$ cat src/rtl/core_pkg.sv
// Shared instruction-word layout and sequencer state encoding
// for the attention core and its instruction sequencer.
package core_pkg;

  localparam int INST_W          = 17;
  localparam int INST_OFIFO_RD   = 16;
  localparam int INST_QK_ADD_MSB = 15;
  localparam int INST_QK_ADD_LSB = 12;
  localparam int INST_P_ADD_MSB  = 11;
  localparam int INST_P_ADD_LSB  = 8;
  localparam int INST_EXEC       = 7;
  localparam int INST_LOAD       = 6;
  localparam int INST_QRD        = 5;
  localparam int INST_QWR        = 4;
  localparam int INST_KRD        = 3;
  localparam int INST_KWR        = 2;
  localparam int INST_PRD        = 1;
  localparam int INST_PWR        = 0;

  typedef enum logic [2:0] {
    S_IDLE,
    S_QWR,
    S_KWR,
    S_KLD,
    S_PAD,
    S_EXE,
    S_WB,
    S_DONE
  } state_t;

endpackage

$ cat src/rtl/core_inst_seq_if.sv
// Host/core handshake bundle seen by the instruction sequencer.
// master = sequencer side, slave = host/core side.
interface core_inst_seq_if;
  import core_pkg::*;

  logic              start;
  logic              data_valid;
  logic              data_ready;
  logic              fifo_valid;
  logic [INST_W-1:0] inst;
  logic              busy;
  logic              done;

  modport master (
    input  start, data_valid, fifo_valid,
    output data_ready, inst, busy, done
  );

  modport slave (
    output start, data_valid, fifo_valid,
    input  data_ready, inst, busy, done
  );

endinterface

$ cat src/rtl/core_inst_seq.sv
// Per-tile instruction sequencer: Q/K writes, kernel load, pad,
// execute, then ofifo drain into psum memory.
module core_inst_seq
  import core_pkg::*;
(
  input  logic           clk,
  input  logic           reset,
  input  logic [7:0]     col,
  input  logic [7:0]     len_q,
  input  logic [7:0]     load_pad,
  core_inst_seq_if.master bus
);

  state_t            state;
  state_t            nxt;
  logic [7:0]        cnt;
  logic [7:0]        cnt_d;
  logic [7:0]        rd_cnt;
  logic [7:0]        rd_d;
  logic [7:0]        wr_cnt;
  logic [7:0]        wr_d;
  logic [INST_W-1:0] inst_q;
  logic [INST_W-1:0] inst_d;
  logic              rdy_q;
  logic              rdy_d;
  logic              busy_q;
  logic              busy_d;
  logic              done_q;
  logic              done_d;

  always_ff @(posedge clk or negedge reset) begin
    if (!reset) state <= S_IDLE;
    else        state <= nxt;
  end

  // pmem_wr trails ofifo_rd by one cycle, so WB exits on the
  // cycle whose registered read is the last outstanding one.
  always_comb begin
    nxt = state;
    unique case (state)
      S_IDLE: if (bus.start) nxt = S_QWR;
      S_QWR:
        if (bus.data_valid && cnt == len_q - 8'd1)
          nxt = S_KWR;
      S_KWR:
        if (bus.data_valid && cnt == col - 8'd1)
          nxt = S_KLD;
      S_KLD:
        if (cnt == col)
          nxt = (load_pad == 8'd0) ? S_EXE : S_PAD;
      S_PAD:
        if (cnt == load_pad - 8'd1) nxt = S_EXE;
      S_EXE:
        if (cnt == len_q) nxt = S_WB;
      S_WB:
        if (inst_q[INST_OFIFO_RD] &&
            wr_cnt == len_q - 8'd1)
          nxt = S_DONE;
      S_DONE: nxt = S_IDLE;
      default: nxt = S_IDLE;
    endcase
  end

  always_comb begin
    inst_d = '0;
    cnt_d  = cnt;
    rd_d   = rd_cnt;
    wr_d   = wr_cnt;
    unique case (state)
      S_IDLE: begin
        cnt_d = '0;
        rd_d  = '0;
        wr_d  = '0;
      end
      S_QWR:
        if (bus.data_valid) begin
          inst_d[INST_QWR] = 1'b1;
          inst_d[INST_QK_ADD_MSB:INST_QK_ADD_LSB] = cnt[3:0];
          cnt_d = cnt + 8'd1;
        end
      S_KWR:
        if (bus.data_valid) begin
          inst_d[INST_KWR] = 1'b1;
          inst_d[INST_QK_ADD_MSB:INST_QK_ADD_LSB] = cnt[3:0];
          cnt_d = cnt + 8'd1;
        end
      S_KLD: begin
        inst_d[INST_LOAD] = 1'b1;
        if (cnt < col) begin
          inst_d[INST_KRD] = 1'b1;
          inst_d[INST_QK_ADD_MSB:INST_QK_ADD_LSB] = cnt[3:0];
        end
        cnt_d = cnt + 8'd1;
      end
      S_PAD: cnt_d = cnt + 8'd1;
      S_EXE: begin
        inst_d[INST_EXEC] = 1'b1;
        if (cnt < len_q) begin
          inst_d[INST_QRD] = 1'b1;
          inst_d[INST_QK_ADD_MSB:INST_QK_ADD_LSB] = cnt[3:0];
        end
        cnt_d = cnt + 8'd1;
      end
      S_WB: begin
        if (bus.fifo_valid && rd_cnt < len_q) begin
          inst_d[INST_OFIFO_RD] = 1'b1;
          rd_d = rd_cnt + 8'd1;
        end
        if (inst_q[INST_OFIFO_RD]) begin
          inst_d[INST_PWR] = 1'b1;
          inst_d[INST_P_ADD_MSB:INST_P_ADD_LSB] = wr_cnt[3:0];
          wr_d = wr_cnt + 8'd1;
        end
      end
      default: ;
    endcase
    if (nxt != state) cnt_d = '0;
    rdy_d  = (nxt == S_QWR) || (nxt == S_KWR);
    busy_d = (nxt != S_IDLE) || (state == S_DONE);
    done_d = (state == S_DONE);
  end

  always_ff @(posedge clk or negedge reset) begin
    if (!reset) begin
      cnt    <= '0;
      rd_cnt <= '0;
      wr_cnt <= '0;
      inst_q <= '0;
      rdy_q  <= 1'b0;
      busy_q <= 1'b0;
      done_q <= 1'b0;
    end else begin
      cnt    <= cnt_d;
      rd_cnt <= rd_d;
      wr_cnt <= wr_d;
      inst_q <= inst_d;
      rdy_q  <= rdy_d;
      busy_q <= busy_d;
      done_q <= done_d;
    end
  end

  assign bus.inst       = inst_q;
  assign bus.data_ready = rdy_q;
  assign bus.busy       = busy_q;
  assign bus.done       = done_q;

endmodule

$ cat src/flat_wrapper.sv
// flat-port wrapper written by rule: the top's interface ports become plain ports
module core_inst_seq_flat import core_pkg::*;
  (clk, reset, col, len_q, load_pad, bus_start, bus_data_valid, bus_fifo_valid, bus_data_ready, bus_inst, bus_busy, bus_done);
  core_inst_seq_if bus_i ();
  input  logic clk;
  input  logic reset;
  input  logic [7:0] col;
  input  logic [7:0] len_q;
  input  logic [7:0] load_pad;
  input wire logic [$bits(bus_i.start)-1:0] bus_start;
  input wire logic [$bits(bus_i.data_valid)-1:0] bus_data_valid;
  input wire logic [$bits(bus_i.fifo_valid)-1:0] bus_fifo_valid;
  output wire logic [$bits(bus_i.data_ready)-1:0] bus_data_ready;
  output wire logic [$bits(bus_i.inst)-1:0] bus_inst;
  output wire logic [$bits(bus_i.busy)-1:0] bus_busy;
  output wire logic [$bits(bus_i.done)-1:0] bus_done;
  assign bus_i.start = bus_start;
  assign bus_i.data_valid = bus_data_valid;
  assign bus_i.fifo_valid = bus_fifo_valid;
  assign bus_data_ready = bus_i.data_ready;
  assign bus_inst = bus_i.inst;
  assign bus_busy = bus_i.busy;
  assign bus_done = bus_i.done;
  core_inst_seq u_core (.clk(clk), .reset(reset), .col(col), .len_q(len_q), .load_pad(load_pad), .bus(bus_i));
endmodule
$ cat config.mk
export PLATFORM = ihp-sg13g2
export DESIGN_NAME = core_inst_seq_flat
export DESIGN_NICKNAME = d
export VERILOG_FILES = /design/src/rtl/core_pkg.sv /design/src/rtl/core_inst_seq_if.sv /design/src/rtl/core_inst_seq.sv /design/src/flat_wrapper.sv
export SDC_FILE = /design/constraint.sdc
export NUM_CORES = 1
export LEC_CHECK = 0
export BUFFER_PORTS_ARGS = -buffer_cell sg13g2_buf_2
export CORE_MARGIN = 25
export CORE_UTILIZATION = 45
export DETAILED_ROUTE_END_ITERATION = 12
export GPL_TIMING_DRIVEN = 0
export PLACE_DENSITY = 0.62
export SLEW_MARGIN = 0
export SYNTH_ARGS = -nofsm -noshare
export SYNTH_HDL_FRONTEND = slang
export SYNTH_SLANG_ARGS = --single-unit
export TNS_END_PERCENT = 5
$ cat constraint.sdc
create_clock -name clk -period 2.2 [get_ports clk]
set_clock_uncertainty 0.15 [all_clocks]
set_input_delay 0.11 -clock clk [delete_from_list [all_inputs] [get_ports clk]]
set_output_delay 0.11 -clock clk [all_outputs]
set_load 0.01 [all_outputs]
$ cat ihp-sg13g2_excerpts/config.mk
# Excerpt of ihp-sg13g2/config.mk
# A value set with ?= is a default, which the design's own settings replace.
export DONT_USE_CELLS += \
sg13g2_lgcp_1 \
sg13g2_sighold \
sg13g2_slgcp_1 \
sg13g2_dfrbp_2
export MIN_ROUTING_LAYER    ?= Metal2
export MAX_ROUTING_LAYER    ?= Metal5
$ cat ihp-sg13g2_excerpts/tech.lef
# Excerpt of ihp-sg13g2/lef/sg13g2_tech.lef
LAYER Metal1
  TYPE ROUTING ;
  DIRECTION HORIZONTAL ;
  PITCH 0.42 ;
  WIDTH 0.16 ;
END Metal1
LAYER Metal2
  TYPE ROUTING ;
  DIRECTION VERTICAL ;
  PITCH 0.48 ;
  WIDTH 0.20 ;
END Metal2
LAYER Metal3
  TYPE ROUTING ;
  DIRECTION HORIZONTAL ;
  PITCH 0.42 ;
  WIDTH 0.20 ;
END Metal3
LAYER Metal4
  TYPE ROUTING ;
  DIRECTION VERTICAL ;
  PITCH 0.48 ;
  WIDTH 0.20 ;
END Metal4
LAYER Metal5
  TYPE ROUTING ;
  DIRECTION HORIZONTAL ;
  PITCH 0.42 ;
  WIDTH 0.20 ;
END Metal5
# Excerpt of ihp-sg13g2/lef/sg13g2_stdcell.lef
SITE CoreSite
  CLASS CORE ;
  SIZE 0.48 BY 3.78 ;
END CoreSite
$ cat ihp-sg13g2_excerpts/setRC.tcl
# Excerpt of ihp-sg13g2/setRC.tcl
# Resistance in kohm and capacitance in pF, per um of wire. Final timing uses extracted values instead.
set_layer_rc -layer Metal2 -resistance 2.53519E-03 -capacitance 1.69121E-04
set_layer_rc -layer Metal3 -resistance 1.54329E-03 -capacitance 1.82832E-04
set_layer_rc -layer Metal4 -resistance 6.31424E-04 -capacitance 1.66454E-04
set_layer_rc -layer Metal5 -resistance 6.84051E-04 -capacitance 8.57431E-05
set_wire_rc -signal -resistance 2.07259E-03 -capacitance 1.73072E-04
set_wire_rc -clock -resistance 2.48603E-03 -capacitance 1.44812E-04
$ cat ihp-sg13g2_excerpts/cells.lib
/* An excerpt, not the whole library; the values are those that the flow read. Cells: for some kinds
   of gate, the type with the most total area after synthesis of the first run. It also covers part
   of the worst setup path after synthesis of the first run. Some of that path's arcs have their
   delay table, with only the index points near the path's slews and loads. Of an arc's conditions,
   only those that set its delay on the path are kept. The other tables are samples, cut to their
   first index points. Other cells, attributes and tables are omitted. */
/* ihp-sg13g2/lib/sg13g2_stdcell_typ_1p20V_25C.lib */
library (sg13g2_stdcell_typ_1p20V_25C) {
  delay_model : table_lookup;
  capacitive_load_unit (1,pf);
  leakage_power_unit : "1pW";
  time_unit : "1ns";
  voltage_unit : "1V";
  nom_temperature : 25;
  nom_voltage : 1.2;
  operating_conditions (sg13g2_stdcell_typ_1p20V_25C) {
    process : 1;
    temperature : 25;
    voltage : 1.2;
  }
  power_lut_template (POWER_7x7ds1) {
    variable_1 : input_transition_time;
    variable_2 : total_output_net_capacitance;
  }
  lu_table_template (TIMING_DELAY_7x7ds1) {
    variable_1 : input_net_transition;
    variable_2 : total_output_net_capacitance;
  }
  power_lut_template (passive_POWER_7x1ds1) {
    variable_1 : input_transition_time;
  }
  cell (sg13g2_a21o_1) {
    area : 12.7008;
    pin (X) {
      direction : "output";
      function : "((A1*A2)+B1)";
      timing () {
        related_pin : "A1";
        timing_sense : positive_unate;
        timing_type : combinational;
        when : "!B1";
        cell_fall (TIMING_DELAY_7x7ds1) {
          index_1 ("0.0186, 0.0966, 0.174");
          index_2 ("0.001, 0.0234");
          values ( \
            "0.0920313, 0.15567", \
            "0.121914, 0.18623", \
            "0.142003, 0.208081" \
          );
        }
      }
    }
    pin (A1) {
      direction : "input";
      capacitance : 0.00271758;
      rise_capacitance : 0.00270998;
      fall_capacitance : 0.00272519;
    }
    pin (A2) {
      direction : "input";
      capacitance : 0.00280734;
      rise_capacitance : 0.00285139;
      fall_capacitance : 0.00276328;
    }
    pin (B1) {
      direction : "input";
      capacitance : 0.00263163;
      rise_capacitance : 0.00269596;
      fall_capacitance : 0.00256731;
    }
  }
  cell (sg13g2_buf_4) {
    area : 14.5152;
    pin (X) {
      direction : "output";
      function : "A";
      timing () {
        related_pin : "A";
        timing_sense : positive_unate;
        timing_type : combinational;
        cell_rise (TIMING_DELAY_7x7ds1) {
          index_1 ("0.0186, 0.0966");
          index_2 ("0.001, 0.0936, 0.156");
          values ( \
            "0.0708627, 0.146472, 0.190494", \
            "0.112562, 0.189354, 0.233147" \
          );
        }
      }
    }
    pin (A) {
      direction : "input";
      capacitance : 0.00370215;
      rise_capacitance : 0.0038592;
      fall_capacitance : 0.00354511;
    }
  }
  cell (sg13g2_dfrbpq_1) {
    area : 48.9888;
    cell_leakage_power : 510.516;
    pin (Q) {
      direction : "output";
      function : "IQ";
    }
    pin (CLK) {
      direction : "input";
      capacitance : 0.00276968;
      rise_capacitance : 0.00296935;
      fall_capacitance : 0.00253673;
      internal_power () {
        rise_power (passive_POWER_7x1ds1) {
          index_1 ("0.0186, 0.0966");
          values ( \
            "0.0110468, 0.0106605" \
          );
        }
      }
    }
    pin (D) {
      direction : "input";
      capacitance : 0.00141962;
      rise_capacitance : 0.00140953;
      fall_capacitance : 0.00142972;
    }
    pin (RESET_B) {
      direction : "input";
      capacitance : 0.00508666;
      rise_capacitance : 0.00509659;
      fall_capacitance : 0.00507838;
    }
    ff (IQ,IQN) {
      clear : "RESET_B'";
      clocked_on : "CLK";
      next_state : "D";
    }
  }
  cell (sg13g2_nor2_1) {
    area : 7.2576;
    cell_leakage_power : 82.9235;
    pin (Y) {
      direction : "output";
      function : "!(A+B)";
    }
    pin (A) {
      direction : "input";
      capacitance : 0.00304068;
      rise_capacitance : 0.00301218;
      fall_capacitance : 0.00306918;
    }
    pin (B) {
      direction : "input";
      capacitance : 0.00291906;
      rise_capacitance : 0.00299277;
      fall_capacitance : 0.00284534;
    }
  }
  cell (sg13g2_nor3_2) {
    area : 16.3296;
    pin (Y) {
      direction : "output";
      function : "!(A+B+C)";
      timing () {
        related_pin : "C";
        timing_sense : negative_unate;
        timing_type : combinational;
        cell_rise (TIMING_DELAY_7x7ds1) {
          index_1 ("0.0186, 0.0966, 0.174");
          index_2 ("0.001, 0.0468");
          values ( \
            "0.0462979, 0.253526", \
            "0.0695274, 0.282839", \
            "0.0837911, 0.313448" \
          );
        }
      }
    }
    pin (A) {
      direction : "input";
      capacitance : 0.00575969;
      rise_capacitance : 0.00569391;
      fall_capacitance : 0.00582547;
    }
    pin (B) {
      direction : "input";
      capacitance : 0.0057518;
      rise_capacitance : 0.00575015;
      fall_capacitance : 0.00575344;
    }
    pin (C) {
      direction : "input";
      capacitance : 0.00557185;
      rise_capacitance : 0.00574315;
      fall_capacitance : 0.00540054;
    }
  }
  cell (sg13g2_o21ai_1) {
    area : 9.072;
    cell_leakage_power : 126.64;
    pin (Y) {
      direction : "output";
      function : "!((A1+A2)*B1)";
    }
    pin (A1) {
      direction : "input";
      capacitance : 0.00337155;
      rise_capacitance : 0.00346418;
      fall_capacitance : 0.00327892;
    }
    pin (A2) {
      direction : "input";
      capacitance : 0.0033406;
      rise_capacitance : 0.00352754;
      fall_capacitance : 0.00315366;
    }
    pin (B1) {
      direction : "input";
      capacitance : 0.00320963;
      rise_capacitance : 0.00329962;
      fall_capacitance : 0.00311964;
    }
  }
  cell (sg13g2_or4_1) {
    area : 14.5152;
    pin (X) {
      direction : "output";
      function : "(A+B+C+D)";
      timing () {
        related_pin : "B";
        timing_sense : positive_unate;
        timing_type : combinational;
        cell_fall (TIMING_DELAY_7x7ds1) {
          index_1 ("0.0186, 0.0966, 0.174");
          index_2 ("0.001, 0.0234, 0.039");
          values ( \
            "0.181325, 0.268258, 0.309495", \
            "0.207851, 0.294941, 0.336359", \
            "0.227657, 0.315357, 0.35701" \
          );
        }
      }
    }
    pin (A) {
      direction : "input";
      capacitance : 0.00258785;
      rise_capacitance : 0.00260102;
      fall_capacitance : 0.00257468;
    }
    pin (B) {
      direction : "input";
      capacitance : 0.00249715;
      rise_capacitance : 0.00253225;
      fall_capacitance : 0.00246206;
    }
    pin (C) {
      direction : "input";
      capacitance : 0.00246439;
      rise_capacitance : 0.00251537;
      fall_capacitance : 0.00241342;
    }
    pin (D) {
      direction : "input";
      capacitance : 0.00238229;
      rise_capacitance : 0.00248657;
      fall_capacitance : 0.00227801;
    }
  }
  cell (sg13g2_xnor2_1) {
    area : 14.5152;
    cell_leakage_power : 194.767;
    pin (Y) {
      direction : "output";
      function : "!(A^B)";
      internal_power () {
        related_pin : "B";
        rise_power (POWER_7x7ds1) {
          index_1 ("0.0186, 0.0966");
          index_2 ("0.001, 0.0234, 0.039");
          values ( \
            "0.00795466, 0.0079216, 0.00774113", \
            "0.00761747, 0.00777512, 0.00773681" \
          );
        }
      }
    }
    pin (A) {
      direction : "input";
      capacitance : 0.00562179;
      rise_capacitance : 0.00565498;
      fall_capacitance : 0.0055886;
    }
    pin (B) {
      direction : "input";
      capacitance : 0.00508831;
      rise_capacitance : 0.00510961;
      fall_capacitance : 0.00506701;
    }
  }
}
# [Cells and area after synthesis of the first run, for the excerpt's cell types]
[synth_cell_usage] lib_cell="dfrbpq_1" count=46 total_area_um2=2253.5
[synth_cell_usage] lib_cell="xnor2_1" count=29 total_area_um2=420.9
[synth_cell_usage] lib_cell="nor2_1" count=43 total_area_um2=312.1
[synth_cell_usage] lib_cell="o21ai_1" count=34 total_area_um2=308.4
[synth_cell_usage] lib_cell="buf_4" count=15 total_area_um2=217.7
[synth_cell_usage] lib_cell="a21o_1" count=6 total_area_um2=76.2
[synth_cell_usage] lib_cell="or4_1" count=4 total_area_um2=58.1
[synth_cell_usage] lib_cell="nor3_2" count=2 total_area_um2=32.7
[synth_cell_usage] lib_cell="types not in the excerpt (31)" count=266 total_area_um2=2632.3
[synth_cell_usage] lib_cell="total" count=445 total_area_um2=6311.9

# [Cell delays on the worst setup path before layout of the first run]
# No wires, ideal clock.
[synth_path_start] kind="in2reg" port_arrival_ns=0.1100
[synth_path_arcs] lib_cell="buf_16" arc="A->X" edge_in_out="fall->fall" input_transition_ns=0.0000 output_load_pF=0.0255 arc_delay_ns=0.0586 out_arrival_ns=0.1686
[synth_path_arcs] lib_cell="or4_1" arc="B->X" edge_in_out="fall->fall" input_transition_ns=0.0202 output_load_pF=0.0036 arc_delay_ns=0.1917 out_arrival_ns=0.3604
[synth_path_arcs] lib_cell="buf_4" arc="A->X" edge_in_out="fall->fall" input_transition_ns=0.0438 output_load_pF=0.0243 arc_delay_ns=0.0908 out_arrival_ns=0.4512
[synth_path_arcs] lib_cell="nor3_2" arc="C->Y" edge_in_out="fall->rise" input_transition_ns=0.0341 output_load_pF=0.0131 arc_delay_ns=0.1058 out_arrival_ns=0.5570
[synth_path_arcs] lib_cell="mux2_2" arc="S->X" edge_in_out="rise->fall" input_transition_ns=0.1185 output_load_pF=0.0023 arc_delay_ns=0.2016 out_arrival_ns=0.7586
[synth_path_arcs] lib_cell="or4_1" arc="D->X" edge_in_out="fall->fall" input_transition_ns=0.0359 output_load_pF=0.0028 arc_delay_ns=0.1533 out_arrival_ns=0.9119
[synth_path_arcs] lib_cell="a221oi_1" arc="C1->Y" edge_in_out="fall->rise" input_transition_ns=0.0414 output_load_pF=0.0058 arc_delay_ns=0.1049 out_arrival_ns=1.0168
[synth_path_arcs] lib_cell="nor2_2" arc="A->Y" edge_in_out="rise->fall" input_transition_ns=0.1426 output_load_pF=0.0143 arc_delay_ns=0.0878 out_arrival_ns=1.1045
[synth_path_arcs] lib_cell="a21o_1" arc="A1->X" edge_in_out="fall->fall" input_transition_ns=0.0576 output_load_pF=0.0084 arc_delay_ns=0.1282 out_arrival_ns=1.2327
[synth_path_arcs] lib_cell="buf_8" arc="A->X" edge_in_out="fall->fall" input_transition_ns=0.0433 output_load_pF=0.0232 arc_delay_ns=0.0827 out_arrival_ns=1.3154
[synth_path_arcs] lib_cell="nand3b_1" arc="C->Y" edge_in_out="fall->rise" input_transition_ns=0.0251 output_load_pF=0.0039 arc_delay_ns=0.0424 out_arrival_ns=1.3578
[synth_path_arcs] lib_cell="buf_4" arc="A->X" edge_in_out="rise->rise" input_transition_ns=0.0386 output_load_pF=0.0278 arc_delay_ns=0.1035 out_arrival_ns=1.4613
[synth_path_arcs] lib_cell="o21ai_1" arc="A1->Y" edge_in_out="rise->fall" input_transition_ns=0.0453 output_load_pF=0.0014 arc_delay_ns=0.0574 out_arrival_ns=1.5188
[synth_path_end] arrival_ns=1.5188 t_required_ns=1.9279 path_slack_ns=0.4092

==> flow_summary.json, run 1 <==
{
  "reg2regPathDepth": 11,
  "setup_viol": 0,
  "grt_max_degree": 9,
  "min_path_type": "in -> reg",
  "placementRows": 30,
  "hpwl_um": 10900,
  "final_cell_count_no_fill": 522,
  "cts_hold_buf": 0,
  "leakage_uw": 0.424,
  "port_buffers": 41,
  "routabilityCongestion": 0.489,
  "metal2_usage_pct": 15.5,
  "die_y_um": 168,
  "overflow": 0,
  "cp_cell_sequence": "buf_4, buf_1, nand2b_1, a21oi_1, o21ai_1, a221oi_1, o21ai_1, nand4_1, and4_1, a221oi_1, nor2_1",
  "cts_root_buffer": "buf_4",
  "dp.cells": 508,
  "synth.avg_cell_area_um2": 14.2,
  "htreeDepth": 3,
  "grt_usage_pct": 6.49,
  "min_period_ps": 2060,
  "regToRegEndpoint": "u_core.bus.inst[15]",
  "placed_cell_area_um2": 6840,
  "holdWs_ps": 48.9,
  "cts_max_path_buffers": 2,
  "first_global_vias": 3307,
  "yosysSeqAreaShare_pct": 35.7,
  "outcome": "completed",
  "worst-path-buf-inv": 2,
  "cap_violations": 0,
  "synthesis.area_um2": 6310,
  "power_density_nw_per_um2": 421,
  "synth.distinct_cells": 39,
  "crit_arrival_ps": 2010,
  "clk_pin_slew_ps": 50,
  "drv_fanout": 0,
  "syn_to_final_growth_pct": 11.3,
  "netlist_top_cells_count": "dfrbpq_1, nor2_1, o21ai_1, inv_1, nand2_1",
  "cp_top_family": "compound AO/OA/AOI/OAI gates",
  "via_per_inst": 6.23,
  "yosysTopAreaCell": "dfrbpq_1",
  "clock_latency_ps": 230,
  "whs_endpoint": "u_core.bus.inst[3]",
  "rsz0062_at_grt": "false",
  "finalHoldViolCount": 0,
  "slew-limit-headroom_pct": 82.3,
  "ir_drop_mv": 5.72,
  "nNetsFinal": 551,
  "antenna_found_initial": 0,
  "tritoncts": "done",
  "synth_top_area_share_pct": 35.7,
  "regArea_um2": 2250,
  "synth_most_common_cell": "dfrbpq_1",
  "worstHoldPathCells": 3,
  "cts_buffers": 9,
  "synth_flop_cell": "dfrbpq_1",
  "synthTopCellsByArea": "dfrbpq_1, xnor2_1, nor2_1",
  "synth_cells": 445,
  "grt_busiest_layer": "Metal2",
  "min_period_over_period_pct": 93.8,
  "yosys_warnings": 1,
  "crit_slowest_cell": "a221oi_1",
  "fin_area_um2": 7030,
  "slew_violations": 0,
  "num-fill-cells": 812,
  "start_util_pct": 47.3,
  "taps": 0,
  "start_kind": "register",
  "power_uw": 2960,
  "routed_wl_um": 13600,
  "crit_type": "reg -> reg",
  "end_kind": "register",
  "r2r_start": "u_core.cnt[0]",
  "antenna_left": 0,
  "multi_input_area_um2": 3450,
  "min_from": "col[6]",
  "route.detailed.drc": 0,
  "chipWidth_um": 168,
  "firstDrtPassIters": 4,
  "required_ps": 2140,
  "coreArea_um2": 13300,
  "drt_iter0_drc": 214,
  "synth.ff_latch_count": 46,
  "vias": 3251,
  "worst_pin_slew_ps": 445,
  "path_max_fanout": 8,
  "synth_nets": 474,
  "grtUsagemetal3_pct": 10.9,
  "cpPeakStageDelay_ps": 250,
  "grt_util_metal4_pct": 0.0158,
  "setup_tns_ps": 0,
  "die_area_um2": 28400,
  "cts.sinks": 46,
  "drive_gt1_share_pct": 16.9,
  "grt_pass1_wl_um": 21200,
  "n_antenna_cell": 0,
  "fmax_ghz": 0.484,
  "io_pins": 49,
  "r2r_slack_ps": 140,
  "wl_per_cell_um": 26.1
}
[cell families (layout without fill, tap and decap cells)]
group                  after synthesis  after routing  share of synthesized area, %
AO/OA/AOI/OAI                       81             81                          13.0
buffers and inverters               63            140                          9.74
multiplexers                         6              6                          1.75
XOR/XNOR                            39             39                          8.97
AND/OR/NAND/NOR                    209            209                          30.7
other                                1              1                         0.115
flip-flops                          46             46                          35.7
[metrics by stage]
stage | worst slack, ps | util [%]
after global routing | 4.10 | 52.7
after floorplan | 409 | -
after global placement | 173 | 50.1
after detailed placement | -9.92 | 51.3
final | 136 | 52.7
after CTS | 73.2 | 52.5
[per-layer routing]
layer | vias up | wire length [µm] | part of all wire, %
Metal5 | - | 77 | 0.56
Metal4 | 4 | 349 | 2.6
Metal3 | 55 | 6360 | 47
Metal2 | 1486 | 6860 | 50
Metal1 | 1706 | - | -
[tightest hold or removal path, delay by kind of cell]
kind | cells | cell delay, ps
buffers and inverters | 1 | 70
AND/OR/NAND/NOR | 2 | 200
[cell type report]
cell class	instances	share of cell area (%)
Clock buffer	9	1.86
Inverter	33	2.56
Multi-Input combinational cell	335	49.1
Sequential cell	46	32.1
Timing Repair Buffer	66	7.98
Buffer	30	6.20
Clock inverter	2	0.155
Tie cell	1	0.103
[report_power, final]
group | internal (µW) | switching [µW] | total (µW)
registers | 1340 | 30.3 | 1370
clock network | 154 | 195 | 349
logic | 547 | 698 | 1240
total | 2040 | 923 | 2960
[registers in the layout, indices dropped and copies added (netlist names)]
signal / count
u_core.bus.done: 1
u_core.rd_cnt: 8
u_core.state: 3
u_core.cnt: 8
u_core.wr_cnt: 8
u_core.bus.busy: 1
u_core.bus.data_ready: 1
u_core.bus.inst: 16
[timing repair]
action                                  in CTS  in global routing
setup buffers                                0                  3
cloned                                       0                  0
gates resized for setup                      1                  4
pin swaps                                    0                  3
endpoints found under the setup margin       8                  8
[cells in the final DEF (no fill, tap or decap), types with 13 or more instances in the layout]
| master | Yosys | final |
|---|---|---|
| buf_4 | 15 | 24 |
| buf_2 | 3 | 48 |
| o21ai_1 | 34 | 34 |
| nand3_1 | 20 | 20 |
| nor2_1 | 43 | 43 |
| nand2b_1 | 16 | 16 |
| buf_1 | 7 | 28 |
| nor3_1 | 19 | 19 |
| xnor2_1 | 29 | 29 |
| and2_1 | 14 | 14 |
| a21oi_1 | 22 | 22 |
| nor2b_1 | 13 | 13 |
| dfrbpq_1 | 46 | 46 |
| inv_1 | 33 | 35 |
| nand2_1 | 33 | 33 |
[worst max-delay path by stage]
stage,startpoint,to,slack [ps],cells past startpoint
floorplan,len_q[2],u_core.cnt[1],410,13
global placement,len_q[3],u_core.cnt[3],170,13
detailed placement,u_core.cnt[7],u_core.cnt[6],-10,13
CTS,u_core.cnt[7],u_core.cnt[1],70,12
global route,u_core.cnt[0],u_core.cnt[2],4,12
finish,u_core.cnt[0],u_core.bus.inst[15],140,11
No activity file was read; power rests on OpenSTA's default activity.
==> inputs of run 2 (changes only) <==
==> constraint.sdc (replaced) <==
create_clock -name clk -period 2.3 [get_ports clk]
set_clock_uncertainty 0.15 [all_clocks]
set_input_delay 0.23 -clock clk [delete_from_list [all_inputs] [get_ports clk]]
set_output_delay 0.23 -clock clk [all_outputs]
set_load 0.01 [all_outputs]
==> run 2 against run 1 <==
Final area down 0.39%; critical path depth increased by 1; die area is the same; combinational power fell by 6%; worst hold slack better by 110 ps; critical path type unchanged; largest cell class unchanged; largest power group unchanged.
==> flow_summary.json, run 2 (synthesis gave the netlist of run 1 again) <==
{
  "n_antenna_cell": 0,
  "clock_power_share_pct": 11.9,
  "first_global_vias": 3307,
  "path_max_fanout": 8,
  "start_util_pct": 47.3,
  "tritoncts": "done",
  "slew_violations": 0,
  "setup_viol": 0,
  "slew-limit-headroom_pct": 82.1,
  "power.switching_uw": 876,
  "drv_fanout": 0,
  "num-fill-cells": 813,
  "cts_max_path_buffers": 2,
  "placementRows": 30,
  "coreArea_um2": 13300,
  "min_period_over_period_pct": 90.0,
  "chipWidth_um": 168,
  "syn_to_final_growth_pct": 10.9,
  "worstHoldPathCells": 4,
  "mostFrequentLayoutCell": "dfrbpq_1",
  "die_y_um": 168,
  "grt_busiest_layer": "Metal2",
  "cts_root_buffer": "buf_4",
  "comb_power_share_pct": 41.7,
  "port_buffers": 41,
  "htreeDepth": 3,
  "clk_pin_slew_ps": 50,
  "finalHoldViolCount": 0,
  "metal2_usage_pct": 15.5,
  "cts_resized": 0,
  "grt_pass1_wl_um": 21200,
  "dp.cells": 508,
  "swShare_pct": 31.2,
  "cap_violations": 0,
  "wl_per_cell_um": 26.1,
  "crit_arrival_ps": 2010,
  "regArea_um2": 2250,
  "rsz0062_at_grt": "false",
  "grt_max_degree": 9,
  "die_area_um2": 28400,
  "firstDrtPassIters": 4,
  "internal-power_uw": 1930,
  "required_ps": 2240,
  "min_path_type": "in -> reg",
  "power_frac_seq_pct": 46.5,
  "crit_type": "reg -> reg",
  "grt_usage_pct": 6.49,
  "ir_drop_mv": 5.46,
  "grtUsagemetal3_pct": 10.9,
  "routabilityCongestion": 0.489,
  "cts.sinks": 46,
  "overflow": 0,
  "power_density_nw_per_um2": 402,
  "leakage_uw": 0.425,
  "worst_pin_slew_ps": 448,
  "multi_input_area_um2": 3450,
  "setup_tns_ps": 0,
  "io_pins": 49,
  "taps": 0,
  "nNetsFinal": 548,
  "outcome": "completed",
  "routed_wl_um": 13500,
  "cts_hold_buf": 0,
  "antenna_left": 0,
  "hpwl_um": 10900,
  "start_kind": "register",
  "mostFrequentLayoutCells": "dfrbpq_1, buf_2, nor2_1, inv_1, o21ai_1",
  "drt_iter0_drc": 193,
  "final_cell_count_no_fill": 519,
  "route.detailed.drc": 0,
  "via_per_inst": 6.23,
  "drive_gt1_share_pct": 16.4,
  "cts_buffers": 9,
  "postCtsSetupRepairBufs": 0,
  "grt_util_metal4_pct": 0.0158,
  "antenna_found_initial": 0,
  "vias": 3233,
  "min_period_ps": 2070,
  "reg2regPathDepth": 12,
  "clock_latency_ps": 230,
  "largest_reg_flops": 16,
  "end_kind": "register",
  "fmax_ghz": 0.483
}
[run 2: cell types whose count changed in the layout (fill, tap and decap cells not counted), sizes merged]
cell,change
buf,-3
[run 2: metrics by stage]
stage	util (%)	hold slack, ps	worst slack (ps)	total power, µW	area (µm²)
4_1_cts	52.4	141	56.9	2820	6990
2_1_floorplan	-	134	389	2160	6310
6_report	52.5	163	230	2810	7000
3_5_place_dp	51.3	156	26.5	2480	6840
3_3_place_gp	50.1	155	153	2430	6680
5_1_grt	52.5	148	64.3	2980	7000
[run 2: layout make-up]
cell class              count  share of cell area [%]
tie cells                   1                   0.104
clock buffers               9                    1.87
inverters                  33                    2.57
multi-input cells         335                    49.3
clock inverters             2                   0.156
flip-flops and latches     46                    32.2
plain buffers              30                    6.22
repair buffers             63                    7.62
[run 2: critical path: stages, from the launching register on]
cell and delay [ps]:
dfrbpq_1 200, buf_4 90, buf_1 180, xnor2_1 170, and2_1 130, and4_1 200, o21ai_1 90, nor4_1 160
a21o_1 160, buf_8 90, nand3b_1 90, buf_4 110, o21ai_1 120
[run 2: worst paths after layout]
kind	from	slack, ps	to
max	u_core.cnt[6]	230	u_core.cnt[1]
min	bus_data_valid	160	u_core.bus.inst[4]
max reg2reg	u_core.cnt[6]	230	u_core.cnt[1]
min reg2reg	u_core.rd_cnt[7]	170	u_core.rd_cnt[7]
max in group asynchronous	reset	1200	u_core.bus.busy
min in group asynchronous	reset	240	u_core.rd_cnt[7]
[run 2: per-layer routing]
layer	wire, µm	vias up
Metal5	77	-
Metal4	324	4
Metal3	6360	58
Metal2	6760	1472
Metal1	-	1699
[run 2: power by group through the flow]
stage          clock network (µW)  registers (µW)  logic [µW]
2_1_floorplan                   0            1330         827
6_report                      333            1310        1170
3_5_place_dp                    0            1320        1150
5_1_grt                       379            1310        1290
4_1_cts                       348            1310        1160
3_3_place_gp                    0            1320        1110
==> inputs of run 3 (changes only) <==
- CORE_ASPECT_RATIO: default -> 0.9
- SLEW_MARGIN: 0 -> 20
==> run 3 against run 2 <==
Total power is 0.33% higher; combinational power barely moved; register-to-register slack got worse by 50 ps; non-clock buffer count stayed put; flip-flop and latch count unchanged; sequential share of layout area about the same; first-iteration DRC count up 13%; critical path depth unchanged; worst setup slack worse by 47 ps; clock-buffer cell count stayed put; final area hardly changed; die area barely moved; critical endpoint is now u_core.cnt[3]; largest power group unchanged; highest routed layer unchanged.
==> flow_summary.json, run 3 (synthesis gave the netlist of run 1 again) <==
{
  "reg2regPathDepth": 12,
  "grt_max_degree": 9,
  "clock_latency_ps": 230,
  "cts_hold_buf": 0,
  "rsz0062_at_grt": "false",
  "fmax_ghz": 0.472,
  "cts_buffers": 9,
  "taps": 0,
  "firstDrtPassIters": 4,
  "cts.sinks": 46,
  "required_ps": 2240,
  "start_kind": "register",
  "metal2_usage_pct": 15.1,
  "io_pins": 49,
  "worst_pin_slew_ps": 452,
  "num-fill-cells": 811,
  "power_density_nw_per_um2": 403,
  "via_per_inst": 6.31,
  "drv_fanout": 0,
  "wl_per_cell_um": 26.2,
  "finalHoldViolCount": 0,
  "clk_pin_slew_ps": 50,
  "port_buffers": 41,
  "worst-path-buf-inv": 4,
  "cts_root_buffer": "buf_4",
  "grt_util_metal4_pct": 0.0475,
  "n_antenna_cell": 0,
  "grt_busiest_layer": "Metal2",
  "nNetsFinal": 548,
  "power_uw": 2820,
  "placementRows": 29,
  "tritoncts": "done",
  "antenna_left": 0,
  "crit_type": "reg -> reg",
  "route.detailed.drc": 0,
  "crit_slowest_cell": "and4_1",
  "overflow": 0,
  "antenna_found_initial": 0,
  "vias": 3273,
  "cts_max_path_buffers": 2,
  "outcome": "completed",
  "leakage_uw": 0.445,
  "min_period_over_period_pct": 92.0,
  "start_util_pct": 46.3,
  "drt_iter0_drc": 219,
  "largest_reg_flops": 16,
  "crit_arrival_ps": 2060,
  "whs_endpoint": "u_core.rd_cnt[7]",
  "die_y_um": 162,
  "grt_pass1_wl_um": 21200,
  "coreArea_um2": 13600,
  "grtUsagemetal3_pct": 11.4,
  "r2r_start": "u_core.cnt[7]",
  "r2r_slack_ps": 180,
  "grt_usage_pct": 6.52,
  "min_path_type": "reg -> reg",
  "min_period_ps": 2120,
  "worstHoldPathCells": 2,
  "setup_tns_ps": 0,
  "multi_input_area_um2": 3450,
  "regArea_um2": 2250,
  "hpwl_um": 10900,
  "routed_wl_um": 13600,
  "syn_to_final_growth_pct": 10.8,
  "end_kind": "register",
  "chipWidth_um": 175,
  "mostFrequentLayoutCell": "dfrbpq_1",
  "path_max_fanout": 8,
  "drive_gt1_share_pct": 16.2,
  "die_area_um2": 28400,
  "postCtsSetupRepairBufs": 0,
  "cap_violations": 0,
  "routabilityCongestion": 0.508,
  "htreeDepth": 3,
  "min_from": "u_core.rd_cnt[7]",
  "setup_viol": 0,
  "cpPeakStageDelay_ps": 220,
  "cp_top_family": "simple AND/OR/NAND/NOR gates",
  "slew-limit-headroom_pct": 82.0,
  "mostFrequentLayoutCells": "dfrbpq_1, buf_2, nor2_1, inv_1, o21ai_1",
  "slew_violations": 0,
  "cp_cell_sequence": "buf_4, buf_1, xor2_1, nor3_1, and4_1, o21ai_1, nor4_1, a21o_1, buf_8, nand3b_1, buf_4, o21ai_1",
  "ir_drop_mv": 4.92,
  "first_global_vias": 3314,
  "regToRegEndpoint": "u_core.cnt[3]"
}
-- run 3: layout make-up --
| cell class | count | share of cell area [%] |
|---|---|---|
| Buffer | 30 | 6.22 |
| Timing Repair Buffer | 63 | 7.60 |
| Tie cell | 1 | 0.104 |
| Sequential cell | 46 | 32.2 |
| Clock buffer | 9 | 1.87 |
| Clock inverter | 2 | 0.156 |
| Inverter | 33 | 2.57 |
| Multi-Input combinational cell | 335 | 49.3 |
-- run 3: power breakdown --
group / total [µW] / internal, µW / switching, µW
sequential: 1310 / 1280 / 29.3
clock: 336 / 147 / 189
combinational: 1180 / 510 / 668
total: 2820 / 1930 / 886
-- run 3: repair_timing --
item | 4_1_cts | 5_1_grt
endpoints found under the setup margin | 0 | 9
hold endpoints to repair | 0 | 0
gates resized for setup | 0 | 1
-- run 3: routing by layer --
| metal | vias up | wire (µm) |
|---|---|---|
| Metal4 | 5 | 302 |
| Metal3 | 55 | 6530 |
| Metal5 | - | 63 |
| Metal2 | 1517 | 6700 |
| Metal1 | 1696 | - |
-- run 3: worst max path at each step --
stage	from	end	cells past startpoint
6_report	u_core.cnt[7]	u_core.cnt[3]	12
5_1_grt	u_core.cnt[0]	u_core.bus.inst[15]	11
4_1_cts	u_core.cnt[7]	u_core.cnt[3]	13
3_5_place_dp	len_q[1]	u_core.cnt[0]	14
3_3_place_gp	len_q[3]	u_core.cnt[3]	13
2_1_floorplan	len_q[2]	u_core.cnt[1]	13
-- run 3: through the flow --
stage | cells | area, µm² | utilization (%) | hold WS [ps] | worst slack (ps)
floorplan | 445 | 6310 | - | 134 | 389
global placement | 486 | 6680 | 49.0 | 153 | 180
detailed placement | 508 | 6840 | 50.2 | 157 | 32.4
CTS | 519 | 6990 | 51.3 | 156 | 52.8
global route | 519 | 7000 | 51.3 | 163 | 16.1
finish | 519 | 7000 | 51.3 | 169 | 183
-- run 3: tightest hold or removal path: cells and delay by family, from the launching register on --
family,cells,cell delay [ps]
buf+inv,1,40
compound gates,1,60
flops,1,180
